`config.mk`:
```
export PLATFORM = ihp-sg13g2
export DESIGN_NAME = ram_access_arbiter
export DESIGN_NICKNAME = d
export VERILOG_FILES = /design/src/rtl/nsc8_mem_pkg.sv /design/src/rtl/rr_arbiter_2.sv /design/src/rtl/ram_access_arbiter.sv
export SDC_FILE = /design/constraint.sdc
export NUM_CORES = 1
export LEC_CHECK = 0
export BUFFER_PORTS_ARGS = -buffer_cell sg13g2_buf_2
export CORE_MARGIN = 20
export CORE_UTILIZATION = 48
export CTS_CLUSTER_DIAMETER = 100
export DETAILED_ROUTE_END_ITERATION = 7
export MAX_ROUTING_LAYER = Metal4
export PLACE_DENSITY = 0.81
export SLEW_MARGIN = 30
export SYNTH_ARGS = -nofsm -noshare
export SYNTH_HDL_FRONTEND = slang
export SYNTH_SLANG_ARGS = --single-unit
```
`constraint.sdc`:
```
create_clock -name clk -period 0.96 [get_ports clk]
set_input_delay 0.144 -clock clk [delete_from_list [all_inputs] [get_ports clk]]
set_output_delay 0.144 -clock clk [all_outputs]
set_load 0.03 [all_outputs]
```
`src/rtl/nsc8_mem_pkg.sv`:
```
// nsc8_mem_pkg: shared definitions for the NSC8 memory access path.
//   - state_t    : transaction sequencer states (IDLE -> ACCESS -> RESP).
//   - PORT_CPU   : requester index of the CPU control path.
//   - PORT_LD    : requester index of the program loader/debug port.
package nsc8_mem_pkg;

    typedef enum logic [1:0] {
        ST_IDLE   = 2'd0,
        ST_ACCESS = 2'd1,
        ST_RESP   = 2'd2
    } state_t;

    localparam logic PORT_CPU = 1'b0;
    localparam logic PORT_LD  = 1'b1;

endpackage

```
`src/rtl/rr_arbiter_2.sv`:
```
// rr_arbiter_2: combinational two-way round-robin picker.
//   req0, req1   : pending requests.
//   last_grant   : index of the most recently granted port.
//   lock1        : (ARB_LOCK_EN only) keeps granting port 1 while it owns
//                  the last grant and is still requesting.
//   grant_valid  : at least one request is pending.
//   grant_idx    : index of the winning port.
// Build option: define ARB_LOCK_EN to add the lock1 input.
module rr_arbiter_2
    import nsc8_mem_pkg::*;
(
`ifdef ARB_LOCK_EN
    input  logic lock1,
`endif
    input  logic req0,
    input  logic req1,
    input  logic last_grant,
    output logic grant_valid,
    output logic grant_idx
);

    always_comb begin
        // NOTE: every combinational output gets a default first so no path
        // through the block can leave it unassigned and infer a latch.
        grant_valid = req0 | req1;
        grant_idx   = PORT_CPU;
        if (req0 && req1) begin
            // Tie: the port that did not win last time goes next.
            grant_idx = ~last_grant;
        end else if (req1) begin
            grant_idx = PORT_LD;
        end
`ifdef ARB_LOCK_EN
        // Loader burst: port 1 keeps the bus while it holds the last grant.
        if (lock1 && (last_grant == PORT_LD) && req1) begin
            grant_idx = PORT_LD;
        end
`endif
    end

endmodule

```
`src/rtl/ram_access_arbiter.sv`:
```
// ram_access_arbiter: shares a single-port RAM between the CPU (port 0) and
// the program loader/debug port (port 1). Each access runs IDLE -> ACCESS ->
// RESP; RAM strobes and acks are decoded from state only.
//   clk, reset_n               : clock, asynchronous active-low reset.
//   reqX/weX/addrX/wdataX      : request, write enable, address, write data.
//   ackX                       : one-cycle completion pulse.
//   rdata                      : last read data, valid with the read's ack.
//   ram_address/ram_data_in    : latched address/data driven to the RAM.
//   ram_store/ram_oe           : RAM write strobe / output enable (ACCESS).
//   ram_data_out               : RAM output bus, sampled at the end of ACCESS.
// Build option: define ARB_LOCK_EN to add the lock1 input (loader bursts).
module ram_access_arbiter
    import nsc8_mem_pkg::*;
#(
    parameter int N      = 8,
    parameter int ADDR_W = N / 2
) (
    input  logic              clk,
    input  logic              reset_n,
`ifdef ARB_LOCK_EN
    input  logic              lock1,
`endif
    input  logic              req0,
    input  logic              we0,
    input  logic [ADDR_W-1:0] addr0,
    input  logic [N-1:0]      wdata0,
    output logic              ack0,
    input  logic              req1,
    input  logic              we1,
    input  logic [ADDR_W-1:0] addr1,
    input  logic [N-1:0]      wdata1,
    output logic              ack1,
    output logic [N-1:0]      rdata,
    output logic [ADDR_W-1:0] ram_address,
    output logic [N-1:0]      ram_data_in,
    output logic              ram_store,
    output logic              ram_oe,
    input  logic [N-1:0]      ram_data_out
);

    state_t state, state_nxt;
    logic   last_grant;
    logic   lat_port;
    logic   lat_we;
    logic   grant_valid;
    logic   grant_idx;

    rr_arbiter_2 u_arb (
`ifdef ARB_LOCK_EN
        .lock1       (lock1),
`endif
        .req0        (req0),
        .req1        (req1),
        .last_grant  (last_grant),
        .grant_valid (grant_valid),
        .grant_idx   (grant_idx)
    );

    // State register.
    always_ff @(posedge clk or negedge reset_n) begin
        // NOTE: sequential state uses non-blocking assignments so every
        // register samples pre-edge values regardless of process order.
        if (!reset_n) state <= ST_IDLE;
        else          state <= state_nxt;
    end

    // Next-state logic.
    always_comb begin
        state_nxt = state;
        case (state)
            ST_IDLE:   if (grant_valid) state_nxt = ST_ACCESS;
            ST_ACCESS: state_nxt = ST_RESP;
            ST_RESP:   state_nxt = ST_IDLE;
            default:   state_nxt = ST_IDLE;
        endcase
    end

    // Outputs decoded from state and latched fields only, so requester
    // inputs never reach the RAM strobes combinationally.
    always_comb begin
        ram_store = 1'b0;
        ram_oe    = 1'b0;
        ack0      = 1'b0;
        ack1      = 1'b0;
        case (state)
            ST_ACCESS: begin
                ram_store = lat_we;
                ram_oe    = ~lat_we;
            end
            ST_RESP: begin
                ack0 = (lat_port == PORT_CPU);
                ack1 = (lat_port == PORT_LD);
            end
            default: ;
        endcase
    end

    // Grant latch and read capture. Fields are frozen at grant so later
    // requester changes cannot disturb the access in flight.
    always_ff @(posedge clk or negedge reset_n) begin
        if (!reset_n) begin
            last_grant  <= PORT_LD;     // port 0 wins the first tie
            lat_port    <= PORT_CPU;
            lat_we      <= 1'b0;
            ram_address <= '0;
            ram_data_in <= '0;
            rdata       <= '0;
        end else begin
            if (state == ST_IDLE && grant_valid) begin
                last_grant  <= grant_idx;
                lat_port    <= grant_idx;
                lat_we      <= grant_idx ? we1    : we0;
                ram_address <= grant_idx ? addr1  : addr0;
                ram_data_in <= grant_idx ? wdata1 : wdata0;
            end
            if (state == ST_ACCESS && !lat_we) begin
                rdata <= ram_data_out;
            end
        end
    end

endmodule

```
# Word-level counts from Yosys, hierarchy flattened
# Cells that the tools add are included.
[totals]
ff_bits = 25
[classes]
n_eq_ne = 3
mux = 11
bitwise_logic = 4
reduce_logical = 5
[op_table]
columns = ["operator", "n"]
rows = [
  ["8-bit 2-to-1 mux", 1],
  ["1-bit 2-to-1 mux", 7],
  ["4-bit 2-to-1 mux", 1],
  ["2-bit case mux with 2 select lines", 1],
  ["1-bit logical AND", 3],
  ["1-bit inverter", 3],
  ["2-bit by 1-bit equality test with 1-bit output (second input constant)", 1],
  ["2-bit equality test (second input constant)", 1],
  ["2-bit logical NOT", 1],
  ["2-bit 2-to-1 mux", 1],
  ["2-bit inequality test (second input constant)", 1],
  ["1-bit logical NOT", 1],
  ["1-bit OR", 1],
]

# Logic depth before layout (Yosys ltp)
# Gate-level depths: netlist of run 1.
[logic_depth]
word_depth = 3
ltp_mapped = 5

# Modules after synthesis
# From an unflattened synthesis of run 1, not the netlist that was laid out.
[hier_totals]
cells_unflattened = 78
area_unflattened_um2 = 2057.5
[by_module_without_submodules]
columns = ["module", "instances", "cells_each", "area_per_inst_um2"]
rows = [
  ["ram_access_arbiter", 1, 75, 2033.9],
  ["rr_arbiter_2", 1, 3, 23.6],
]

# Worst setup path before layout of run 1
# No wires, ideal clock.
[synth_path]
path_type = "reg2reg"
start = "register state[0]"
end = "register rdata[0]"
setup_ps = 122
arrival_ps = 677
required_time_ps = 838
slack_ps = 160
stages_incl_launch_ff = 5
period_less_slack_ps = 800
cell_sequence = "dfrbpq_1 nor2b_2 nor2b_2 buf_8 mux2_1"
[synth_via]
elab_chain_cells = 2
[synth_lines]
columns = ["item", "line", "rtl"]
rows = [
  ["start, declared", "ram_access_arbiter.sv:41", "state_t state, state_nxt;"],
  ["start signal, assigned", "ram_access_arbiter.sv:64", "else state <= state_nxt;"],
  ["2-bit by 1-bit equality test with 1-bit output", "ram_access_arbiter.sv:116", "if (state == ST_ACCESS && !lat_we) begin"],
  ["1-bit logical AND", "ram_access_arbiter.sv:116", ""],
  ["end signal, assigned", "ram_access_arbiter.sv:117", "rdata <= ram_data_out;"],
  ["end, declared", "ram_access_arbiter.sv:33", "output logic [N-1:0] rdata,"],
]
# Every way passes these cells.
# A chain may end at the register's enable or synchronous reset.

# Worst setup path in the final report of run 1
[layout_path]
start = "register state[0]"
end = "output ram_oe"
[layout_via]
elab_chain_cells = 2
[layout_lines]
columns = ["item", "line", "rtl"]
rows = [
  ["2-bit by 1-bit equality test with 1-bit output", "ram_access_arbiter.sv:85", "case (state)"],
  ["1-bit 2-to-1 mux", "ram_access_arbiter.sv:85", ""],
  ["end, declared", "ram_access_arbiter.sv:37", "output logic ram_oe,"],
]
# Every way passes these cells.

==> results of run 1 <==
[layer usage]
metal,vias up,share of wire (%),routed length [µm],track usage (%)
Metal1,606,-,-,-
Metal2,570,47,2500,14.5
Metal3,28,51,2750,10.9
Metal4,0,2.2,116,0
Metal5,-,0,0,-
[cell families after synthesis]
family | after synthesis | share of synthesized area, %
buffers and inverters | 13 | 10.7
DFF | 25 | 53.3
and+or+nand+nor | 53 | 23.7
AOI/OAI and AO/OA | 15 | 5.92
muxes | 8 | 6.32
[what timing repair did]
| item | 4_1_cts | 5_1_grt |
|---|---|---|
| gates resized for setup | 5 | 13 |
| setup buffers | 3 | 1 |
| setup endpoints to repair | 1 | 15 |
| pin swaps | 0 | 2 |
[power groups by stage]
stage / sequential (mW) / clock (mW) / combinational [mW]
detailed placement: 2.30 / 0 / 1.79
floorplan: 2.65 / 0 / 1.02
finish: 2.27 / 0.328 / 1.98
global route: 2.31 / 0.370 / 2.12
global placement: 2.29 / 0 / 1.74
CTS: 2.27 / 0.335 / 1.89
[worst max path at each step]
stage                   from       end  slack (ns)  cells after the start
finish              state[0]    ram_oe        0.02                      4
global route        state[0]    ram_oe       -0.03                      4
CTS                 state[1]      ack0        0.02                      3
detailed placement  state[0]  rdata[7]        0.05                      4
global placement    state[0]  rdata[3]        0.09                      4
floorplan           state[0]  rdata[0]        0.16                      4
[sequential cells by signal, indices dropped and copies added, names as in the netlist]
signal       flops
ram_data_in      8
rdata            8
ram_address      4
state            2
last_grant       1
lat_port         1
lat_we           1
[critical path, stage by stage, from the launching register on]
cell and delay, ns:
dfrbpq_2 0.20, nor2b_2 0.10, nor2b_2 0.13, buf_8 0.09, buf_8 0.07
[stage by stage]
stage / util, % / setup slack, ns / cell area [µm²]
floorplan: - / 0.160 / 2300
global placement: 63.2 / 0.0929 / 2790
detailed placement: 63.2 / 0.0472 / 2790
CTS: 65.8 / 0.0162 / 2900
global route: 67.3 / -0.0276 / 2970
finish: 67.3 / 0.0231 / 2970
[cell usage in the layout (no fill, tap or decap), drive strengths merged]
cell type,synthesis,routed
nand3,15,15
and2,3,3
inv,2,5
o21ai,15,15
nand2b,1,1
dfrbpq,25,25
nand2,1,1
nor2b,3,3
buf,11,89
nor2,3,3
mux2,8,8
nand4,26,26
or2,1,1
[layout make-up]
type	instances	share of cell area [%]
multi-input cells	76	27.8
flip-flops and latches	25	41.4
inverters	2	0.367
repair buffers	84	28.3
clock buffers	5	1.53
clock inverters	3	0.550
==> flow_metrics.env, run 1 <==
export IMPL_synthTopCellsByArea="dfrbpq_1, nand4_1, mux2_1"
export IMPL_drt_iter0_markers=56
export IMPL_area_growth_pct=29.1
export IMPL_die_area_um2=11900
export IMPL_status="finished clean"
export IMPL_rsz0062_at_grt="true"
export IMPL_port_buffers=61
export IMPL_grt_antenna_before_repair=0
export IMPL_power_leakage_nw=114
export IMPL_clock_sinks=25
export IMPL_vias=1204
export IMPL_ys_flop_type="dfrbpq_1"
export IMPL_synth_seq_area_share_pct=53.3
export IMPL_pwr_share_clk_pct=7.1
export IMPL_cts_tree="built"
export IMPL_cts_root_buf="buf_2"
export IMPL_r2r_end="rdata[1]"
export IMPL_holdWs_ns=0.131
export IMPL_placed_cells=183
export IMPL_firstDrtPassIters=4
export IMPL_die_h_um=109
export IMPL_crit_type="flip-flop to output port"
export IMPL_synth_distinct_cells=17
export IMPL_gp_congestion=0.744
export IMPL_routedWlPerCell_um=27.5
export IMPL_post_dp_hpwl_mm=4.40
export IMPL_final_period_utilization_pct=97.6
export IMPL_fp_dieW_um=109
export IMPL_layout_drive_gt1_share_pct=42.6
export IMPL_regArea_um2=1230
export IMPL_fp_coreArea_um2=4410
export IMPL_relSlewSlack_pct=90.6
export IMPL_yosys_area_top_type_share_pct=53.3
export IMPL_cts_htree_levels=2
export IMPL_std_cell_rows=17
export IMPL_maxSlewViolCount=0
export IMPL_p_sw_share_pct=32.2
export IMPL_stdcell_count=195
export IMPL_startpoint_type="flip-flop"
export IMPL_crit_fanout=2
export IMPL_wl_mm=5.37
export IMPL_comb_power_share_pct=43.2
export IMPL_worst_pin_slew_ns=0.234
export IMPL_cts_inserted_buffers=5
export IMPL_critPathRequiredTime_ns=0.82
export IMPL_path_clk_slew_ns=0.07
export IMPL_yosys_warnings=1
export IMPL_diodes=0
export IMPL_tns_ns=0
export IMPL_p_per_area_nw_per_um2=1540
export IMPL_synth_seq_cells=25
export IMPL_drv_fanout=0
export IMPL_finalPower_mw=4.58
export IMPL_overflow=0
export IMPL_io_pins=62
export IMPL_yosys_top_cells_count="nand4_1, dfrbpq_1, nand3_1, o21ai_1, mux2_1"
export IMPL_clock_latency_ns=0.20
export IMPL_grt_pass1_wl_mm=8.22
export IMPL_r2r_start="state[0]"
export IMPL_grt_max_degree=9
export IMPL_synth_cells=114
export IMPL_drc_errors=0
export IMPL_clockBufferDepth=2
export IMPL_hold_viol=0
export IMPL_fin_nets=232
export IMPL_drt_vias_per_instance=6.17
export IMPL_period_needed_ns=0.937
export IMPL_seqPwrFrac_pct=49.7
export IMPL_clock_fmax_mhz=1070
export IMPL_start_util_pct=52.1
export IMPL_mappedNetlistArea_um2=2300
export IMPL_min_to="ram_data_in[0]"
export IMPL_hold_buffers=0
export IMPL_crit_arrival_ns=0.79
export IMPL_p_int_mw=3.11
export IMPL_ir_drop_mv=20.3
export IMPL_syn_avg_cell_area_um2=20.1
export IMPL_fillCellCount=206
export IMPL_endpoint_kind="output port"
export IMPL_gr_usage_all_layers_pct=8.71
export IMPL_postRouteAntennaNets=0
export IMPL_power_switching_mw=1.48
export IMPL_synth_nets=152
export IMPL_worstHoldStart="wdata1[0]"
export IMPL_reg2reg_setup_slack_ns=0.04
export IMPL_tapCellCount=0
export IMPL_synth_top_cell_by_area="dfrbpq_1"
export IMPL_setup_viol=0
export IMPL_grt_pass1_vias=1262
export IMPL_multi_input_area_um2=826
export IMPL_yosysMostFrequentCell="nand4_1"
export IMPL_finClkSkew_ns=0.00583
export IMPL_r2r_cells=5
export IMPL_hp_class="primary input to flip-flop"
export IMPL_holdPathStages=3
export IMPL_drv_cap=0
Power figures use the tool's default switching activity.
==> run 2: changes to the inputs <==
PLACE_DENSITY = 0.79   (was 0.81)
==> flow_metrics.env, run 2 (synthesis gave the netlist of run 1 again) <==
export IMPL_status="finished clean"
export IMPL_holdWs_ns=0.116
export IMPL_regArea_um2=1230
export IMPL_path_clk_slew_ns=0.08
export IMPL_hp_class="primary input to flip-flop"
export IMPL_tapCellCount=0
export IMPL_final_cell_mix="buf_2, nand4_1, dfrbpq_1, buf_1"
export IMPL_setup_ws_ns=0.00999
export IMPL_crit_arrival_ns=1.04
export IMPL_fp_coreArea_um2=4410
export IMPL_port_buffers=61
export IMPL_period_needed_ns=0.950
export IMPL_firstDrtPassIters=4
export IMPL_cts_inserted_buffers=5
export IMPL_die_h_um=109
export IMPL_worst_pin_slew_ns=0.212
export IMPL_clock_latency_ns=0.21
export IMPL_crit_slowest_cell="dfrbpq_2"
export IMPL_fin_nets=234
export IMPL_ir_drop_mv=23.7
export IMPL_cts_tree="built"
export IMPL_finClkSkew_ns=0.00902
export IMPL_path_cells="nor2b_2 > nor2b_2 > buf_8 > buf_1 > mux2_1"
export IMPL_dp_slack_ns=0.0654
export IMPL_fp_dieW_um=109
export IMPL_drv_fanout=0
export IMPL_cp_top_family="simple AND/OR/NAND/NOR gates"
export IMPL_setup_viol=0
export IMPL_std_cell_rows=17
export IMPL_critPathRequiredTime_ns=1.05
export IMPL_grt_pass1_wl_mm=8.49
export IMPL_crit_type="flip-flop to flip-flop"
export IMPL_path_buf_inv=2
export IMPL_final_area_um2=2940
export IMPL_multi_input_area_um2=827
export IMPL_power_leakage_nw=108
export IMPL_grt_max_degree=9
export IMPL_grt_antenna_before_repair=0
export IMPL_area_growth_pct=28.2
export IMPL_crit_fanout=4
export IMPL_fillCellCount=233
export IMPL_drt_vias_per_instance=5.88
export IMPL_hold_viol=0
export IMPL_reg_largest_list="ram_data_in: 8 flops, rdata: 8 flops, ram_address: 4 flops"
export IMPL_cpPeakStageDelay_ns=0.20
export IMPL_final_period_utilization_pct=99.0
export IMPL_drv_cap=0
export IMPL_wl_mm=5.54
export IMPL_hold_buffers=0
export IMPL_endpoint_kind="flip-flop"
export IMPL_start_util_pct=52.1
export IMPL_metal2Wirelength_mm=2.95
export IMPL_p_per_area_nw_per_um2=1550
export IMPL_drc_errors=0
export IMPL_io_pins=62
export IMPL_clock_sinks=25
export IMPL_layout_drive_gt1_share_pct=41.6
export IMPL_postRouteAntennaNets=0
export IMPL_wl_metal3_mm=2.50
export IMPL_die_area_um2=11900
export IMPL_maxSlewViolCount=0
export IMPL_clockBufferDepth=2
export IMPL_clock_fmax_mhz=1050
export IMPL_gr_usage_all_layers_pct=9.03
export IMPL_vias=1158
export IMPL_cp_common_cell="nor2b_2"
export IMPL_dr_wl_metal4_um=99
export IMPL_diodes=0
export IMPL_grt_pass1_vias=1268
export IMPL_final_common_cell="buf_2"
export IMPL_overflow=0
export IMPL_reg2reg_setup_slack_ns=0.01
export IMPL_routedWlPerCell_um=28.1
export IMPL_gp_congestion=0.738
export IMPL_cts_root_buf="buf_2"
export IMPL_relSlewSlack_pct=91.5
export IMPL_post_dp_hpwl_mm=4.63
export IMPL_startpoint_type="flip-flop"
export IMPL_placed_area_um2=2770
export IMPL_cts_htree_levels=2
export IMPL_drt_iter0_markers=79
export IMPL_rsz0062_at_grt="true"
==> run 2: changes by cell type in the layout (fill, tap and decap cells not counted), sizes merged <==
cell,before,now
buf,89,91
==> run 2: layout make-up <==
class | count | share of cell area, %
repair buffers | 86 | 27.7
multi-input cells | 76 | 28.1
clock buffers | 5 | 1.54
inverters | 2 | 0.370
flip-flops and latches | 25 | 41.7
clock inverters | 3 | 0.555
==> run 2: worst paths after layout <==
| kind | start | endpoint | depth (start not counted) |
|---|---|---|---|
| max | state[0] | rdata[3] | 5 |
| min | wdata1[3] | ram_data_in[3] | 3 |
| max reg2reg | state[0] | rdata[3] | 5 |
| min reg2reg | rdata[0] | rdata[0] | 1 |
| max in group asynchronous | reset_n | rdata[7] | 2 |
| min in group asynchronous | reset_n | state[1] | 1 |
==> run 2: worst reg2reg max path, stage delays in order, from the launching register on <==
cell and delay, ns:
dfrbpq_2 0.20, nor2b_2 0.10, nor2b_2 0.13, buf_8 0.09, buf_1 0.13, mux2_1 0.19
==> run 2: what timing repair did <==
| action | CTS | global route |
|---|---|---|
| gates resized for setup | 5 | 13 |
| setup buffers | 3 | 1 |
| setup endpoints to repair | 1 | 20 |
| pin swaps | 0 | 1 |
==> run 2: metrics by stage <==
stage,setup TNS (ns),instances,utilization [%],power (mW)
finish,0,197,66.8,4.56
global route,-0.184,197,66.8,4.79
CTS,0,196,65.4,4.49
detailed placement,0,185,62.8,4.09
global placement,0,185,62.8,4.01
floorplan,0,114,-,3.67
==> run 2: power by group <==
group          internal, mW  total (mW)  switching [mW]
logic                 0.856        1.95            1.09
clock network         0.114       0.323           0.209
registers              2.11        2.29           0.183
total                  3.08        4.56            1.48
==> run 2: routing by layer <==
metal | vias up | part of all wire [%] | GRT usage, %
Metal5 | - | 0 | -
Metal4 | 0 | 1.8 | 0
Metal3 | 32 | 45 | 10.1
Metal2 | 517 | 53 | 16.6
Metal1 | 609 | - | -
==> run 3: changes to the inputs <==
CORE_UTILIZATION = 49   (was 48)
CTS_BUF_LIST = sg13g2_buf_2 sg13g2_buf_4 sg13g2_buf_8   (was not set)
PLACE_DENSITY = 0.8   (was 0.79)
==> flow_metrics.env, run 3 (synthesis gave the netlist of run 1 again) <==
export IMPL_clock_latency_ns=0.20
export IMPL_tns_ns=0
export IMPL_diodes=0
export IMPL_reg2reg_setup_slack_ns=0.03
export IMPL_postRouteAntennaNets=0
export IMPL_layout_drive_gt1_share_pct=40.9
export IMPL_reg_largest_list="ram_data_in: 8 flops, rdata: 8 flops, ram_address: 4 flops"
export IMPL_finClkSkew_ns=0.00858
export IMPL_post_dp_hpwl_mm=4.35
export IMPL_p_int_mw=2.96
export IMPL_dp_slack_ns=0.0738
export IMPL_pwr_share_clk_pct=7.5
export IMPL_setup_ws_ns=0.0339
export IMPL_hold_viol=0
export IMPL_relSlewSlack_pct=90.9
export IMPL_power_leakage_nw=114
export IMPL_comb_power_share_pct=40.8
export IMPL_hp_class="primary input to flip-flop"
export IMPL_die_h_um=108
export IMPL_routedWlPerCell_um=27.2
export IMPL_drv_fanout=0
export IMPL_clock_fmax_mhz=1080
export IMPL_cts_root_buf="buf_2"
export IMPL_seqPwrFrac_pct=51.7
export IMPL_port_buffers=61
export IMPL_drc_errors=0
export IMPL_period_needed_ns=0.926
export IMPL_final_period_utilization_pct=96.5
export IMPL_worst_pin_slew_ns=0.229
export IMPL_fin_nets=230
export IMPL_drt_iter0_markers=86
export IMPL_tapCellCount=0
export IMPL_drv_cap=0
export IMPL_path_cells="nor2b_2 > nor2b_2 > buf_2 > buf_8 > mux2_1"
export IMPL_final_cell_mix="buf_2, nand4_1, dfrbpq_1, buf_1"
export IMPL_clock_sinks=25
export IMPL_p_sw_share_pct=32.8
export IMPL_placed_cells=184
export IMPL_drt_vias_per_instance=5.88
export IMPL_endpoint_kind="flip-flop"
export IMPL_firstDrtPassIters=4
export IMPL_path_clk_slew_ns=0.08
export IMPL_status="finished clean"
export IMPL_area_growth_pct=24.6
export IMPL_p_per_area_nw_per_um2=1540
export IMPL_crit_slowest_cell="dfrbpq_2"
export IMPL_crit_arrival_ns=1.01
export IMPL_start_util_pct=52.4
export IMPL_ir_drop_mv=11.8
export IMPL_grt_pass1_vias=1205
export IMPL_cpPeakStageDelay_ns=0.22
export IMPL_startpoint_type="flip-flop"
export IMPL_cts_inserted_buffers=5
export IMPL_std_cell_rows=17
export IMPL_fp_coreArea_um2=4380
export IMPL_gr_usage_all_layers_pct=8.67
export IMPL_crit_type="flip-flop to flip-flop"
export IMPL_cp_common_cell="nor2b_2"
export IMPL_vias=1135
export IMPL_die_area_um2=11800
export IMPL_gp_congestion=0.738
export IMPL_fp_dieW_um=108
export IMPL_rsz0062_at_grt="true"
export IMPL_holdWs_ns=0.120
export IMPL_critPathRequiredTime_ns=1.05
export IMPL_clockBufferDepth=2
export IMPL_setup_viol=0
export IMPL_maxSlewViolCount=0
export IMPL_overflow=0
export IMPL_grt_max_degree=9
export IMPL_stdcell_count=193
export IMPL_power_switching_mw=1.45
export IMPL_crit_fanout=6
export IMPL_final_common_cell="buf_2"
export IMPL_io_pins=62
export IMPL_grt_antenna_before_repair=0
export IMPL_cts_htree_levels=2
export IMPL_grt_pass1_wl_mm=8.09
export IMPL_cts_tree="built"
export IMPL_wl_mm=5.24
run 3: cell count changes in the layout (fill, tap and decap cells not counted), sizes merged:
| cell | change |
|---|---|
| buf | -4 |
run 3: per-layer routing:
| metal | track usage, % | wire length [µm] | vias to the layer above |
|---|---|---|---|
| Metal1 | - | - | 603 |
| Metal2 | 15.4 | 2680 | 511 |
| Metal3 | 10.1 | 2510 | 21 |
| Metal4 | 0 | 48 | 0 |
| Metal5 | - | 0 | - |
run 3: critical path, delay by kind of cell (launching register included):
family / cells / cell delay, ns
flip-flops: 1 / 0.22
AND/OR/NAND/NOR: 2 / 0.25
multiplexers: 1 / 0.16
buffers and inverters: 2 / 0.20
run 3: layout make-up:
cell class | instances | area [µm²]
Multi-Input combinational cell | 76 | 826
Fill cell | 213 | 1520
Clock inverter | 3 | 16.3
Clock buffer | 5 | 45.4
Sequential cell | 25 | 1230
Inverter | 2 | 10.9
Timing Repair Buffer | 82 | 735
run 3: per-stage QoR:
step	utilization [%]	total power [mW]	cell area, µm²
floorplan	-	3.67	2300
global placement	63.5	4.03	2780
detailed placement	63.5	4.09	2780
CTS	65.2	4.42	2860
global route	65.3	4.62	2860
finish	65.3	4.41	2860
run 3: path summary, 6_finish.rpt:
kind,end,from,cells past startpoint
max in group asynchronous,ram_data_in[1],reset_n,2
max,rdata[5],state[0],5
min in group asynchronous,ram_address[2],reset_n,1
max reg2reg,rdata[5],state[0],5
min,ram_data_in[6],wdata1[6],3
min reg2reg,state[1],state[1],1
run 3: timing repair:
| item | CTS | global route |
|---|---|---|
| setup buffers | 1 | 0 |
| hold endpoints to repair | 0 | 0 |
| resized for setup | 1 | 2 |
| setup endpoints to repair | 1 | 12 |
| hold buffers | 0 | 0 |
run 3: power groups by stage:
stage | sequential (mW) | clock (mW) | combinational (mW)
3_5_place_dp | 2.31 | 0 | 1.78
4_1_cts | 2.28 | 0.339 | 1.80
3_3_place_gp | 2.30 | 0 | 1.73
5_1_grt | 2.32 | 0.371 | 1.93
6_report | 2.28 | 0.329 | 1.80
2_1_floorplan | 2.65 | 0 | 1.02
